[config.mk]
export PLATFORM = ihp-sg13g2
export DESIGN_NAME = fp_mul_seq
export DESIGN_NICKNAME = d
export VERILOG_FILES = /design/src/rtl/fp_mul_seq.sv
export SDC_FILE = /design/constraint.sdc
export NUM_CORES = 1
export LEC_CHECK = 0
export BUFFER_PORTS_ARGS = -buffer_cell sg13g2_buf_2
export CAP_MARGIN = 20
export CELL_PAD_IN_SITES_DETAIL_PLACEMENT = 0
export CELL_PAD_IN_SITES_GLOBAL_PLACEMENT = 1
export CORE_UTILIZATION = 30
export DETAILED_ROUTE_END_ITERATION = 7
export MAX_ROUTING_LAYER = Metal4
export PLACE_DENSITY = 0.55
export SYNTH_ARGS = -nofsm -noshare
export SYNTH_HDL_FRONTEND = slang
export SYNTH_SLANG_ARGS = --single-unit
[constraint.sdc]
create_clock -name clk -period 9.4 [get_ports clk]
set_clock_uncertainty 0.1 [all_clocks]
set_input_delay 0.47 -clock clk [delete_from_list [all_inputs] [get_ports clk]]
set_output_delay 0.47 -clock clk [all_outputs]
set_load 0.02 [all_outputs]
[src/rtl/fp_mul_seq.sv]
// fp_mul_seq: iterative IEEE-754 binary32 multiplier with valid/ready handshake.
// Round-to-nearest-even only. Subnormals are flushed to zero on input and output.
// A shift-add loop consumes one multiplier bit per cycle, then normalise and round.
module fp_mul_seq #(
    parameter int MUL_BITS = 24
) (
    input  logic        clk,
    input  logic        rst,
    input  logic        in_valid,
    output logic        in_ready,
    input  logic [31:0] a,
    input  logic [31:0] b,
    output logic        out_valid,
    input  logic        out_ready,
    output logic [31:0] result,
    output logic [4:0]  flags
);

    typedef enum logic [2:0] {S_IDLE, S_MUL, S_NORM, S_ROUND, S_DONE} state_t;

    localparam logic [4:0]        LAST_CNT = 5'(MUL_BITS - 1);
    localparam logic signed [9:0] BIAS     = 10'sd127;
    localparam logic [31:0]       QNAN     = 32'h7FC0_0000;

    state_t              state_q, state_d;
    logic                in_ready_q, in_ready_d;
    logic                out_valid_q, out_valid_d;
    logic [31:0]         result_q, result_d;
    logic [4:0]          flags_q, flags_d;
    logic [4:0]          cnt_q, cnt_d;
    logic [47:0]         acc_q, acc_d;
    logic [47:0]         mcand_q, mcand_d;
    logic [23:0]         mplier_q, mplier_d;
    logic                sign_q, sign_d;
    logic signed [9:0]   ea_q, ea_d, eb_q, eb_d;
    logic signed [9:0]   exp_q, exp_d;
    logic [22:0]         mant_q, mant_d;
    logic                guard_q, guard_d;
    logic                sticky_q, sticky_d;
    logic                special_q, special_d;
    logic [31:0]         spec_res_q, spec_res_d;
    logic [4:0]          spec_flags_q, spec_flags_d;

    // Operand classification straight from the input fields
    logic [7:0]  a_exp, b_exp;
    logic [22:0] a_frac, b_frac;
    logic        a_nan, b_nan, a_snan, b_snan, a_inf, b_inf, a_zero, b_zero;
    logic        in_sign;

    assign a_exp   = a[30:23];
    assign b_exp   = b[30:23];
    assign a_frac  = a[22:0];
    assign b_frac  = b[22:0];
    assign a_nan   = (&a_exp) && (|a_frac);
    assign b_nan   = (&b_exp) && (|b_frac);
    assign a_snan  = a_nan && !a_frac[22];
    assign b_snan  = b_nan && !b_frac[22];
    assign a_inf   = (&a_exp) && !(|a_frac);
    assign b_inf   = (&b_exp) && !(|b_frac);
    assign a_zero  = (a_exp == 8'd0);   // zero or subnormal (flushed)
    assign b_zero  = (b_exp == 8'd0);
    assign in_sign = a[31] ^ b[31];

    // Rounding arithmetic on the normalised mantissa
    logic              round_up;
    logic [23:0]       mant_rnd;
    logic signed [9:0] exp_rnd;

    assign round_up = guard_q && (sticky_q || mant_q[0]);
    assign mant_rnd = {1'b0, mant_q} + {23'd0, round_up};
    assign exp_rnd  = exp_q + (mant_rnd[23] ? 10'sd1 : 10'sd0);

    // Next-state and datapath computation for every stage of the sequence
    always_comb begin
        state_d      = state_q;
        in_ready_d   = in_ready_q;
        out_valid_d  = out_valid_q;
        result_d     = result_q;
        flags_d      = flags_q;
        cnt_d        = cnt_q;
        acc_d        = acc_q;
        mcand_d      = mcand_q;
        mplier_d     = mplier_q;
        sign_d       = sign_q;
        ea_d         = ea_q;
        eb_d         = eb_q;
        exp_d        = exp_q;
        mant_d       = mant_q;
        guard_d      = guard_q;
        sticky_d     = sticky_q;
        special_d    = special_q;
        spec_res_d   = spec_res_q;
        spec_flags_d = spec_flags_q;

        unique case (state_q)
            S_IDLE: begin
                if (in_valid) begin
                    in_ready_d   = 1'b0;
                    sign_d       = in_sign;
                    ea_d         = $signed({2'b00, a_exp});
                    eb_d         = $signed({2'b00, b_exp});
                    mcand_d      = {24'd0, 1'b1, a_frac};
                    mplier_d     = {1'b1, b_frac};
                    acc_d        = 48'd0;
                    cnt_d        = 5'd0;
                    special_d    = 1'b1;
                    spec_flags_d = 5'b00000;
                    if (a_nan || b_nan) begin
                        spec_res_d   = QNAN;
                        spec_flags_d = {(a_snan || b_snan), 4'b0000};
                    end else if ((a_inf && b_zero) || (b_inf && a_zero)) begin
                        spec_res_d   = QNAN;
                        spec_flags_d = 5'b10000;
                    end else if (a_inf || b_inf) begin
                        spec_res_d = {in_sign, 8'hFF, 23'd0};
                    end else if (a_zero || b_zero) begin
                        spec_res_d = {in_sign, 31'd0};
                    end else begin
                        special_d  = 1'b0;
                        spec_res_d = 32'd0;
                    end
                    // Specials bypass the arithmetic and only take the output stage
                    state_d = (special_d) ? S_ROUND : S_MUL;
                end
            end
            S_MUL: begin
                acc_d    = acc_q + (mplier_q[0] ? mcand_q : 48'd0);
                mcand_d  = mcand_q << 1;
                mplier_d = mplier_q >> 1;
                if (cnt_q == LAST_CNT) begin
                    cnt_d   = 5'd0;
                    state_d = S_NORM;
                end else begin
                    cnt_d = cnt_q + 5'd1;
                end
            end
            S_NORM: begin
                if (acc_q[47]) begin
                    exp_d    = ea_q + eb_q - BIAS + 10'sd1;
                    mant_d   = acc_q[46:24];
                    guard_d  = acc_q[23];
                    sticky_d = |acc_q[22:0];
                end else begin
                    exp_d    = ea_q + eb_q - BIAS;
                    mant_d   = acc_q[45:23];
                    guard_d  = acc_q[22];
                    sticky_d = |acc_q[21:0];
                end
                state_d = S_ROUND;
            end
            S_ROUND: begin
                out_valid_d = 1'b1;
                state_d     = S_DONE;
                if (special_q) begin
                    result_d = spec_res_q;
                    flags_d  = spec_flags_q;
                end else if (exp_q <= 10'sd0) begin
                    // Underflow is decided on the pre-rounding exponent; no denormals
                    result_d = {sign_q, 31'd0};
                    flags_d  = 5'b00011;
                end else if (exp_rnd >= 10'sd255) begin
                    result_d = {sign_q, 8'hFF, 23'd0};
                    flags_d  = 5'b00101;
                end else begin
                    result_d = {sign_q, exp_rnd[7:0], mant_rnd[22:0]};
                    flags_d  = {4'b0000, (guard_q || sticky_q)};
                end
            end
            S_DONE: begin
                if (out_ready) begin
                    out_valid_d = 1'b0;
                    in_ready_d  = 1'b1;
                    state_d     = S_IDLE;
                end
            end
            default: begin
                state_d     = S_IDLE;
                in_ready_d  = 1'b1;
                out_valid_d = 1'b0;
            end
        endcase
    end

    // State and datapath registers; reset aborts any operation in flight
    always_ff @(posedge clk or posedge rst) begin
        if (rst) begin
            state_q      <= S_IDLE;
            in_ready_q   <= 1'b1;
            out_valid_q  <= 1'b0;
            result_q     <= 32'd0;
            flags_q      <= 5'd0;
            cnt_q        <= 5'd0;
            acc_q        <= 48'd0;
            mcand_q      <= 48'd0;
            mplier_q     <= 24'd0;
            sign_q       <= 1'b0;
            ea_q         <= 10'sd0;
            eb_q         <= 10'sd0;
            exp_q        <= 10'sd0;
            mant_q       <= 23'd0;
            guard_q      <= 1'b0;
            sticky_q     <= 1'b0;
            special_q    <= 1'b0;
            spec_res_q   <= 32'd0;
            spec_flags_q <= 5'd0;
        end else begin
            state_q      <= state_d;
            in_ready_q   <= in_ready_d;
            out_valid_q  <= out_valid_d;
            result_q     <= result_d;
            flags_q      <= flags_d;
            cnt_q        <= cnt_d;
            acc_q        <= acc_d;
            mcand_q      <= mcand_d;
            mplier_q     <= mplier_d;
            sign_q       <= sign_d;
            ea_q         <= ea_d;
            eb_q         <= eb_d;
            exp_q        <= exp_d;
            mant_q       <= mant_d;
            guard_q      <= guard_d;
            sticky_q     <= sticky_d;
            special_q    <= special_d;
            spec_res_q   <= spec_res_d;
            spec_flags_q <= spec_flags_d;
        end
    end

    assign in_ready  = in_ready_q;
    assign out_valid = out_valid_q;
    assign result    = result_q;
    assign flags     = flags_q;

endmodule

# After elaboration in Yosys (flattened, before gate mapping)
# Index checks and enable logic that the tools add are counted.
# totals
memories	0
ramBits	0
latch_bits	0
word_cells	119
register_bits	257
rom_bits	0
inputBits	68
output_inout_bits	39
# classes
n_div	0
mul	0
n_lt_le_gt_ge	2
n_shift	0
mux	43
n_reduce_logical	37
add_sub_neg	7
bitwise	3
n_eq_ne	8
# ops
op	count
case mux 48 bit (2 select lines)	2
two-way mux 32 bit	5
two-way mux 48 bit	3
OR reduction 23 bit	3
two-way mux 31 bit	2
adder 48 bit	1
case mux 24 bit (2 select lines)	1
two-way mux 5 bit	5
adder 23 x 1 -> 24 bit	1
two-way mux 24 bit	1
two-way mux 23 bit	1
OR reduction 22 bit	1
zero test 8 bit	2
AND reduction 8 bit	2
two-way mux 3 bit	5
case mux 3 bit (5 select lines)	1
two-way mux 1 bit	12
adder 10 x 2 -> 10 bit	1
adder 10 x 2 -> 10 bit (second input constant)	1
greater-or-equal comparator 10 x 9 -> 1 bit (second input constant)	1
<= comparator 10 x 1 -> 1 bit (second input constant)	1
two-way mux 10 bit	1
case mux 5 bit (2 select lines)	1
subtractor 9 x 7 -> 10 bit (second input constant)	1
other kinds (19)	45

# Depth between registers and ports, before layout
# Gate-level depths: netlist (run 1).
# logic_depth
ltp_word	12
depth_mapped	21

# Worst setup path before layout (run 1)
# OpenSTA, ideal clock, no wires.
# synth_path
kind	reg2reg
startpoint	register guard_q
endpoint	register result_q[29], in the netlist result[29]
period_less_slack_ns	2.840
arrival_ns	2.602
path_slack_ns	6.560
setup_time_ns	0.138
path_stages_with_launch	22
cell_sequence	dfrbpq_1 buf_16 and4_1 buf_8 nand4_1 nor2_2 and4_1 buf_8 nand3_1 nor2_2 and4_2 and2_2 buf_8 and2_2 buf_8 and2_2 buf_8 and3_1 buf_4 nand4_1 xor2_1 a221oi_1
# synth_between
elab_chain_cells	8
# synth_rtl
element	line	rtl
start, declared	38	logic guard_q, guard_d;
start signal, assigned	221	guard_q <= guard_d;
logical AND 1 bit *	69	assign round_up = guard_q && (sticky_q || mant_q[0]);
adder 23 x 1 -> 24 bit *	70	assign mant_rnd = {1'b0, mant_q} + {23'd0, round_up};
two-way mux 1 bit *	71	assign exp_rnd = exp_q + (mant_rnd[23] ? 10'sd1 : 10'sd0);
adder 10 x 2 -> 10 bit *	71	
greater-or-equal comparator 10 x 9 -> 1 bit	161	end else if (exp_rnd >= 10'sd255) begin
two-way mux 31 bit *	161	
two-way mux 31 bit *	157	end else if (exp_q <= 10'sd0) begin
two-way mux 32 bit *	154	if (special_q) begin
end signal, assigned	210	result_q <= result_d;
end, declared	28	logic [31:0] result_q, result_d;
# Mark *: on every way between the ends. The rest lies on a longest branch, timed or not.
# A chain may end at the register's enable or synchronous reset.

# Worst setup path after layout (run 1)
# layout_path
startpoint	register mplier_q[0]
endpoint	register acc_q[47]
# layout_between
elab_chain_cells	3
# layout_rtl
element	line	rtl
start, declared	33	logic [23:0] mplier_q, mplier_d;
start signal, assigned	215	mplier_q <= mplier_d;
two-way mux 48 bit	127	acc_d = acc_q + (mplier_q[0] ? mcand_q : 48'd0);
adder 48 bit	127	
case mux 48 bit (2 select lines)	95	unique case (state_q)
end signal, assigned	193	acc_q <= 48'd0;
end signal, assigned	213	acc_q <= acc_d;
end, declared	31	logic [47:0] acc_q, acc_d;
# No other way between the ends.

==> results of run 1 <==
## power by group through the flow
stage	Clock, mW	Sequential [mW]	Combinational (mW)
after floorplan	0	1.77	1.15
after global placement	0	1.90	1.34
after detailed placement	0	1.90	1.35
after CTS	0.820	1.89	1.35
after global routing	0.855	1.93	1.52
final	0.807	1.89	1.34
## flip-flops by register name, indices dropped and copies added, names as in the netlist, 3 cells and up
register    cells
acc_q          48
mcand_q        48
result         32
mplier_q       24
mant_q         23
exp_q          10
ea_q            8
eb_q            8
cnt_q           5
flags           4
spec_res_q      3
state_q         3
## final timing paths
path / start / end / slack [ns] / cells past startpoint
min in group asynchronous: rst / result[17]$_DFFE_PP0P_ / 0.68 / 3
min reg2reg: result[7]$_DFFE_PP0P_ / result[7]$_DFFE_PP0P_ / 0.18 / 2
max in group asynchronous: rst / mplier_q[18]$_DFFE_PP0P_ / 6.79 / 9
max: mplier_q[0]$_DFFE_PP0P_ / acc_q[47]$_DFFE_PP0P_ / 6.22 / 15
min: result[7]$_DFFE_PP0P_ / result[7]$_DFFE_PP0P_ / 0.18 / 2
max reg2reg: mplier_q[0]$_DFFE_PP0P_ / acc_q[47]$_DFFE_PP0P_ / 6.22 / 15
## critical path, stage by stage (launching register included)
cell and delay, ns:
dfrbpq_1 0.30, inv_1 0.15, buf_1 0.17, o21ai_1 0.21
a221oi_1 0.16, or4_1 0.23, a221oi_1 0.30, o21ai_1 0.19
a221oi_1 0.22, o21ai_1 0.13, a22oi_1 0.17, o21ai_1 0.26
a21o_1 0.16, a21oi_1 0.11, or3_1 0.10, nand3_1 0.07
## synth_stat cells, types with 33 or more instances
| master | n | area (um2) |
|---|---|---|
| xnor2_1 | 52 | 755 |
| mux2_1 | 38 | 689 |
| nor2b_1 | 78 | 708 |
| xor2_1 | 64 | 929 |
| and2_1 | 57 | 517 |
| nand3_1 | 70 | 635 |
| a21oi_1 | 158 | 1430 |
| o21ai_1 | 279 | 2530 |
| a21o_1 | 53 | 673 |
| nor4_1 | 33 | 359 |
| nor3_1 | 38 | 345 |
| nor2_1 | 141 | 1020 |
| buf_2 | 43 | 390 |
| a22oi_1 | 98 | 1060 |
| dfrbpq_1 | 223 | 10900 |
| buf_1 | 208 | 1510 |
| inv_1 | 103 | 561 |
| nand2_1 | 249 | 1810 |
## cells by family after synthesis
| family | after synthesis | share of synthesized area [%] |
|---|---|---|
| AND/OR/NAND/NOR | 761 | 22.5 |
| AO/OA/AOI/OAI | 613 | 21.1 |
| buffers and inverters | 375 | 10.2 |
| flip-flops | 223 | 38.0 |
| XOR/XNOR | 116 | 5.86 |
| multiplexers | 38 | 2.40 |
| other | 1 | 0.0252 |
## final cells by class
type,count,area [um2]
Sequential cell,223,10900
Clock inverter,1,5.44
Tie cell,1,7.26
Clock buffer,33,1500
Inverter,103,561
Timing Repair Buffer,336,2630
Multi-Input combinational cell,1528,14900
Fill cell,6406,64100
## routing by layer
metal / track usage, % / wire length, um / up-vias
Metal1: - / - / 7547
Metal2: 15.3 / 31600 / 6407
Metal3: 11.8 / 29900 / 123
Metal4: 0.0248 / 670 / 0
Metal5: - / 0 / -
## cells in the final DEF, fill, tap and decap left out, types with 4 or more instances in the layout
master,n
a21o_1,53
a221oi_1,25
a22oi_1,98
nor4_1,33
inv_1,104
o21ai_1,279
buf_16,33
nand2b_1,12
nor3_1,38
or2_1,26
xor2_1,64
or4_1,5
and3_1,13
a21oi_1,158
dfrbpq_1,223
nor2b_1,78
mux2_1,38
buf_1,231
or3_1,5
nor2_1,141
nand3_1,70
nand4_1,18
nand2_1,249
and4_1,4
xnor2_1,52
and2_1,57
buf_2,105
==> metrics, run 1 <==
fmax between 300 and 400 MHz; tap cells 0; Pleak a little over 4000 nW; critical path class reg -> reg; worst vdd ir approximately 1.6 mV; H-tree depth 2; clock network fraction of total power around 20%; Final Hold Fails 0; total power between 4 and 5 mW; clock slew at reported path FFs ~0.030 ns; number of top-level pins 107; # hold bufs at CTS 0; row cnt a little over 80; Syn Nets ~2,200; register area share after synthesis a little under two fifths; Comb pwr share about a third; # resized after CTS 0; FF+latch count, synth between 200 and 250; RSZ-0062 raised after global routing false; switch share between 30% and 40%; nature of the critical path endpoint flop; Starting DRT DRC Count just over 500; clk buf depth 3; post-synth cell types 37; CTS tree done; Nets 2,294; clk sinks about 220; final setup TNS 0 ns; Final ANT Viol Nets 0; Yosys warnings 1; Vias about 14,000; largest net degree at the start of global routing 9; setup violators final 0; PortBufs roughly 110; Total GRT Usage 9.26%; max-fanout violation count 0; CTS Buf Count 33; Tmin final approximately 3.2 ns; Area Overhead vs Synth 6.13%; pre-CTS setup slack slightly above 6 ns; postcts setup bufs 0; P_int 2.71 mW; Worst Setup Slack, final 6.22 ns; Starting Density 30.4%; sequential share of power 46.8%; vias in the first global route 14,501; NetSw ~1.3 mW; PD cells roughly 130 nW/um2; outcome completed; final WL between 60,000 and 70,000 um; via/cell ratio ~6.3; Req. time, crit path ~9.4 ns; Rel. slew slack 82.7%; Critical Path Fanout Max 8; DP HPWL just under 50,000 um; Max Slew Vio Count 0; Non-Filler Instances about 2,200; synthesized cell area between 20,000 and 30,000 um2; share of layout cells above drive strength 1 ~6.6%; Placed Cells roughly 2,200; Slew @ Worst Pin between 0.4 and 0.5 ns; first-pass GRT wire length slightly below 100,000 um; Placed Area slightly below 30,000 um2; Worst-Skew Late Latency 0.27 ns; crit start category flop; clk root buf buf_16; Mean Syn Cell Area roughly 14 um2; Pre-antenna DRT Iters 5; die width between 300 and 400 um; critical path arrival roughly 3.2 ns; antenna cells 0; final cell utilization of the core between 30 and 40%; total grt overflow 0; Core Box Area approximately 95,000 um2; die area roughly 120,000 um2; Min Hold Slack around 0.18 ns; Final Cell Area about 31,000 um2; DRC 0; WL/cell 28.0 um; final RePlAce weighted congestion about 0.57; max-cap viol count 0; initial antenna violation count 0; fin crit share 33.8%; HP Class reg -> reg; Post-synth top flop dfrbpq_1; Syn Inst Count about 2,100; chip height around 340 um
(Power assumes the default switching activity.)
==> run 2, diff against run 1 <==
ABC_AREA = 1   (was default)
PLACE_DENSITY = 0.58   (was 0.55)
clock period = 2.6 ns   (was 9.4 ns; I/O delays follow)
==> run 2 against run 1 <==
Effect of this change:
- the run now ends with negative setup slack unresolved
- synthesized cell count decreased by 15%
- sequential power increased to 4.1 times the previous value
- routed wire length decreased by 13%
- final area increased by 1.0%
- critical endpoint is now acc_q[5]$_DFFE_PP0P_
==> metrics, run 2 <==
crit start category flop; Critical Path Fanout Max 6; NetSw 6.59 mW; Yosys warnings 1; final RePlAce weighted congestion 0.628; commonest cells in the netlist 303 x o21ai_1, 293 x nand2_1, 272 x inv_1; number of top-level pins 107; final setup TNS -20.35 ns; CTS Buf Count 33; Total GRT Usage about a tenth; clock slew at reported path FFs ~0.020 ns; Starting Density a little over 30%; chip height roughly 320 um; FF+latch count, synth 223; switch share 35.0%; DP HPWL between 40,000 and 50,000 um; Syn Nets around 1,900; synth top area cells dfrbpq_1 45%, o21ai_1 11%, nand2_1 8.8%; r2r startpoint mplier_q[0]$_DFFE_PP0P_; Nets roughly 2,500; max-cap viol count 0; failing checks negative setup slack; Post-synth top flop dfrbpq_1; worst vdd ir about 21 mV; worst hold stages 4; Synth top area share 45.4%; count leader, synth o21ai_1; min-delay src b[17]; die area 101,000 um2; max-fanout violation count 0; Mean Syn Cell Area 13.3 um2; total grt overflow 0; Final Hold Fails 0; Syn Inst Count roughly 1,800; Pre-antenna DRT Iters 4; fin crit share 119%; via/cell ratio between 5 and 6; PortBufs between 100 and 150; largest net degree at the start of global routing 9; most common cell after layout, fill and taps aside buf_1; synthesized cell area 24,100 um2; DRC 0; H-tree depth 2; hold path endpoint mplier_q[17]$_DFFE_PP0P_; PD cells between 600 and 700 nW/um2; Vias approximately 13,000; critical path arrival 3.12 ns; Core Box Area a little under 80,000 um2; Tmin final approximately 3.1 ns; Rel. slew slack 85.9%; tap cells 0; worst r2r dst acc_q[5]$_DFFE_PP0P_; Final ANT Viol Nets 0; Worst Setup Slack, final -0.494 ns; Max Slew Vio Count 0; final WL 54,300 um; most frequent cells in the layout 488 x buf_1, 303 x o21ai_1, 270 x inv_1, 259 x nand2_1, 220 x dfrbpq_1; initial antenna violation count 0; r2r worst-path depth 37; Synth area leader dfrbpq_1; row cnt 74; share of layout cells above drive strength 1 between 10% and 20%; critical path class reg -> reg; clk root buf buf_16; CP max stage cell dfrbpq_2; RSZ-0062 raised after global routing true; Starting DRT DRC Count approximately 590; Pleak ~3200 nW; final cell utilization of the core between 30% and 40%; CTS tree done; Req. time, crit path around 2.6 ns; fmax approximately 320 MHz; register area share after synthesis between 40 and 50%; clk sinks between 200 and 250; clk buf depth 3; setup violators final between 50 and 60; post-synth cell types 35; Slew @ Worst Pin roughly 0.35 ns; HP Class in -> reg; antenna cells 0; clock network fraction of total power between 15 and 20%; vias in the first global route ~14,000; most frequent cell on the critical path buf_1; P_int ~12 mW; sequential share of power 41.1%; FF-to-FF setup slack -0.49 ns; slowest stage delay, CP roughly 0.23 ns; die width between 300 and 400 um; WL/cell approximately 22 um; nature of the critical path endpoint flop; outcome finished, violations left; Comb pwr share between 40% and 50%; Worst-Skew Late Latency 0.26 ns; Area Overhead vs Synth 28.2%; first-pass GRT wire length approximately 88,000 um
[run 2: timing repair]
item,in CTS,in global routing
setup buffers,220,33
hold endpoints to repair,37,0
hold buffers,37,0
endpoints found under the setup margin,48,63
pin swaps,11,25
gates resized for setup,33,60
cloned,0,0
[run 2: layer usage]
layer	routed length [um]	track usage, %
Metal5	0	-
Metal4	1310	0.105
Metal3	24600	11.8
Metal2	28400	16.9
[run 2: worst max path at each step]
stage | startpoint | end | slack [ns] | depth (start not counted)
finish | mplier_q[0]$_DFFE_PP0P_ | acc_q[5]$_DFFE_PP0P_ | -0.49 | 37
CTS | guard_q$_DFFE_PP0P_ | result[5]$_DFFE_PP0P_ | -0.32 | 35
global route | guard_q$_DFFE_PP0P_ | result[4]$_DFFE_PP0P_ | -0.79 | 37
floorplan | guard_q$_DFFE_PP0P_ | result[0]$_DFFE_PP0P_ | -0.14 | 36
detailed placement | guard_q$_DFFE_PP0P_ | result[21]$_DFFE_PP0P_ | -0.33 | 35
global placement | guard_q$_DFFE_PP0P_ | result[8]$_DFFE_PP0P_ | -0.29 | 35
[run 2: power groups by stage]
stage | registers [mW] | logic [mW] | clock network [mW]
detailed placement | 7.77 | 7.68 | 0
floorplan | 7.74 | 5.27 | 0
global route | 7.89 | 9.39 | 3.06
global placement | 7.77 | 7.62 | 0
CTS | 7.75 | 8.07 | 2.93
finish | 7.74 | 8.24 | 2.87
[run 2: metrics by stage]
stage / instances / hold slack (ns) / setup slack [ns] / power, mW / area, um2
6_report: 2439 / 0.0422 / -0.494 / 18.9 / 30800
5_1_grt: 2439 / 0.0173 / -0.788 / 20.3 / 30800
4_1_cts: 2473 / 0.000177 / -0.317 / 18.8 / 30800
3_5_place_dp: 2184 / 0.181 / -0.331 / 15.5 / 27000
3_3_place_gp: 2184 / 0.178 / -0.286 / 15.4 / 27000
2_1_floorplan: 1805 / 0.129 / -0.143 / 13.0 / 24100
[run 2: area by class of cell]
cell class | instances | area (um2)
fillers | 5174 | 48200
repair buffers | 677 | 5720
inverters | 282 | 1570
clock inverters | 1 | 5.44
clock buffers | 33 | 1500
tie cells | 1 | 7.26
flip-flops and latches | 223 | 10900
multi-input cells | 1222 | 11100
[run 2: worst max-delay path: cells and delay by family, from the launching register on]
| family | cells | cell delay [ns] |
|---|---|---|
| buffers and inverters | 28 | 1.97 |
| and+or+nand+nor | 7 | 0.50 |
| DFF | 1 | 0.23 |
| AOI/OAI and AO/OA | 2 | 0.14 |
[run 2: kinds of logic after synthesis]
group                  count (synthesis)  share of synthesized area (%)
AO/OA/AOI/OAI                        472                           18.0
other                                  1                         0.0302
flip-flops                           223                           45.4
multiplexers                           4                          0.302
XOR/XNOR                              46                           2.77
buffers and inverters                359                           9.31
AND/OR/NAND/NOR                      700                           24.1
==> run 3, diff against run 2 <==
PLACE_DENSITY = 0.56   (was 0.58)
clock period = 3.6 ns   (was 2.6 ns; I/O delays follow)
==> run 3 against run 2 <==
Effect of this change:
- clock power is 28% lower
- routed wire length is 7.0% lower
- utilization is 4.8 points lower
- total power is 32% lower
- worst hold slack worse by 0.0037 ns
- register-to-register slack better by 0.92 ns
- the run now ends clean
- via count is 11% lower
- setup slack better by 0.92 ns
- die area stayed put
- final cell count is 17% lower
- final area is 12% lower
- sequential cell count stayed put
- critical path type unchanged
==> metrics, run 3 (synthesized netlist as in run 2, its figures left out) <==
Metal2 WL 26,000 um; clk buf depth 3; most frequent cells in the layout 303 x o21ai_1, 293 x nand2_1, 272 x inv_1, 223 x dfrbpq_1, 148 x a21oi_1; total power around 13 mW; Worst-Skew Late Latency 0.25 ns; total grt overflow 0; max-cap viol count 0; Slew @ Worst Pin 0.423 ns; CTS Buf Count 33; slowest stage delay, CP approximately 0.18 ns; outcome completed; most common cell after layout, fill and taps aside o21ai_1; Core Box Area 79,100 um2; PortBufs 105; max-fanout violation count 0; min-delay src b[30]; largest net degree at the start of global routing 9; most frequent cell on the critical path nor2_2; final WL 50,500 um; worst hold stages 3; clock slew at reported path FFs 0.02 ns; H-tree depth 2; critical path class reg -> reg; Max Slew Vio Count 0; final cell utilization of the core 34.2%; Final ANT Viol Nets 0; Tmin final around 3.2 ns; FF-to-FF setup slack 0.43 ns; Final Hold Fails 0; die width 318 um; clk sinks between 200 and 250; Req. time, crit path 3.63 ns; share of layout cells above drive strength 1 10.2%; Total GRT Usage 9.02%; Starting DRT DRC Count around 420; Final Cell Area around 27,000 um2; Worst Setup SP guard_q$_DFFE_PP0P_; Nets ~2,100; crit start category flop; Worst Setup Slack, final about 0.43 ns; pre-CTS setup slack roughly 0.35 ns; chip height 318 um; antenna cells 0; clk root buf buf_16; tap cells 0; r2r startpoint guard_q$_DFFE_PP0P_; Starting Density a little over 30%; CP max stage cell dfrbpq_1; worst vdd ir around 17 mV; WL Metal3 between 20,000 and 25,000 um; DP HPWL 40,600 um; number of top-level pins between 100 and 150; worst r2r dst result[5]$_DFFE_PP0P_; via/cell ratio between 5 and 6; detailed-routed wire length on Metal4 approximately 440 um; Critical Path Fanout Max 8; Placed Area ~25,000 um2; HP Class in -> reg; initial antenna violation count 0; setup violators final 0; DRC 0; Pre-antenna DRT Iters 4; Pleak 3350 nW; row cnt 74; r2r worst-path depth 35; Area Overhead vs Synth 12.4%; final RePlAce weighted congestion 0.632; die area 101,000 um2; fin crit share roughly nine tenths; Rel. slew slack 83.1%; fmax roughly 320 MHz; hold path endpoint eb_q[7]$_DFFE_PP0P_; WL/cell roughly 25 um; Vias around 12,000; CTS tree done; first-pass GRT wire length 80,200 um; vias in the first global route between 10,000 and 15,000; PD cells approximately 470 nW/um2; nature of the critical path endpoint flop; critical path arrival roughly 3.2 ns; Min Hold Slack 0.0385 ns
==> run 3: cell types whose count changed in the layout (fill, tap and decap cells not counted), moves of 25 or more <==
cell and change:
buf_1 -351, nand2_1 +34, nand2_2 -34, buf_2 -30, dlygate4sd3_1 -25
==> run 3: critical path: cells and delay by family (launching register included) <==
kind            cells  cell delay [ns]
simple gates       23             1.90
xor+xnor            1             0.11
compound gates      2             0.14
flops               1             0.18
buf+inv             9             0.58
==> run 3: worst max path at each step <==
stage | end | slack, ns
floorplan | result[0]$_DFFE_PP0P_ | 0.86
global placement | result[8]$_DFFE_PP0P_ | 0.40
detailed placement | result[5]$_DFFE_PP0P_ | 0.35
CTS | result[5]$_DFFE_PP0P_ | 0.34
global route | result[4]$_DFFE_PP0P_ | -0.003
finish | result[5]$_DFFE_PP0P_ | 0.43
==> run 3: area by class of cell <==
type	instances	area, um2
multi-input cells	1222	10900
fillers	5332	52000
flip-flops and latches	223	10900
clock inverters	1	5.44
tie cells	1	7.26
clock buffers	33	1500
inverters	282	1560
repair buffers	257	2170
==> run 3: repair_timing <==
item	in CTS	in global routing
setup buffers	0	1
hold buffers	12	0
resized for setup	0	2
endpoints found under the setup margin	0	18
endpoints found under the hold margin	12	0
==> run 3: per-layer routing <==
metal   global-route usage [%]  part of all wire [%]
Metal2                    14.9                    51
Metal3                    11.5                    48
Metal4                       0                  0.87
Metal5                       -                     0
==> run 3: report_power, final <==
group / internal [mW] / total, mW / switching [mW]
clock network: 1.33 / 2.08 / 0.744
logic: 1.81 / 5.12 / 3.31
registers: 5.13 / 5.60 / 0.465
==> run 3: through the flow <==
stage | std cells | setup TNS, ns
floorplan | 1805 | 0
global placement | 1972 | 0
detailed placement | 1972 | 0
CTS | 2018 | 0
global route | 2019 | -0.00329
finish | 2019 | 0
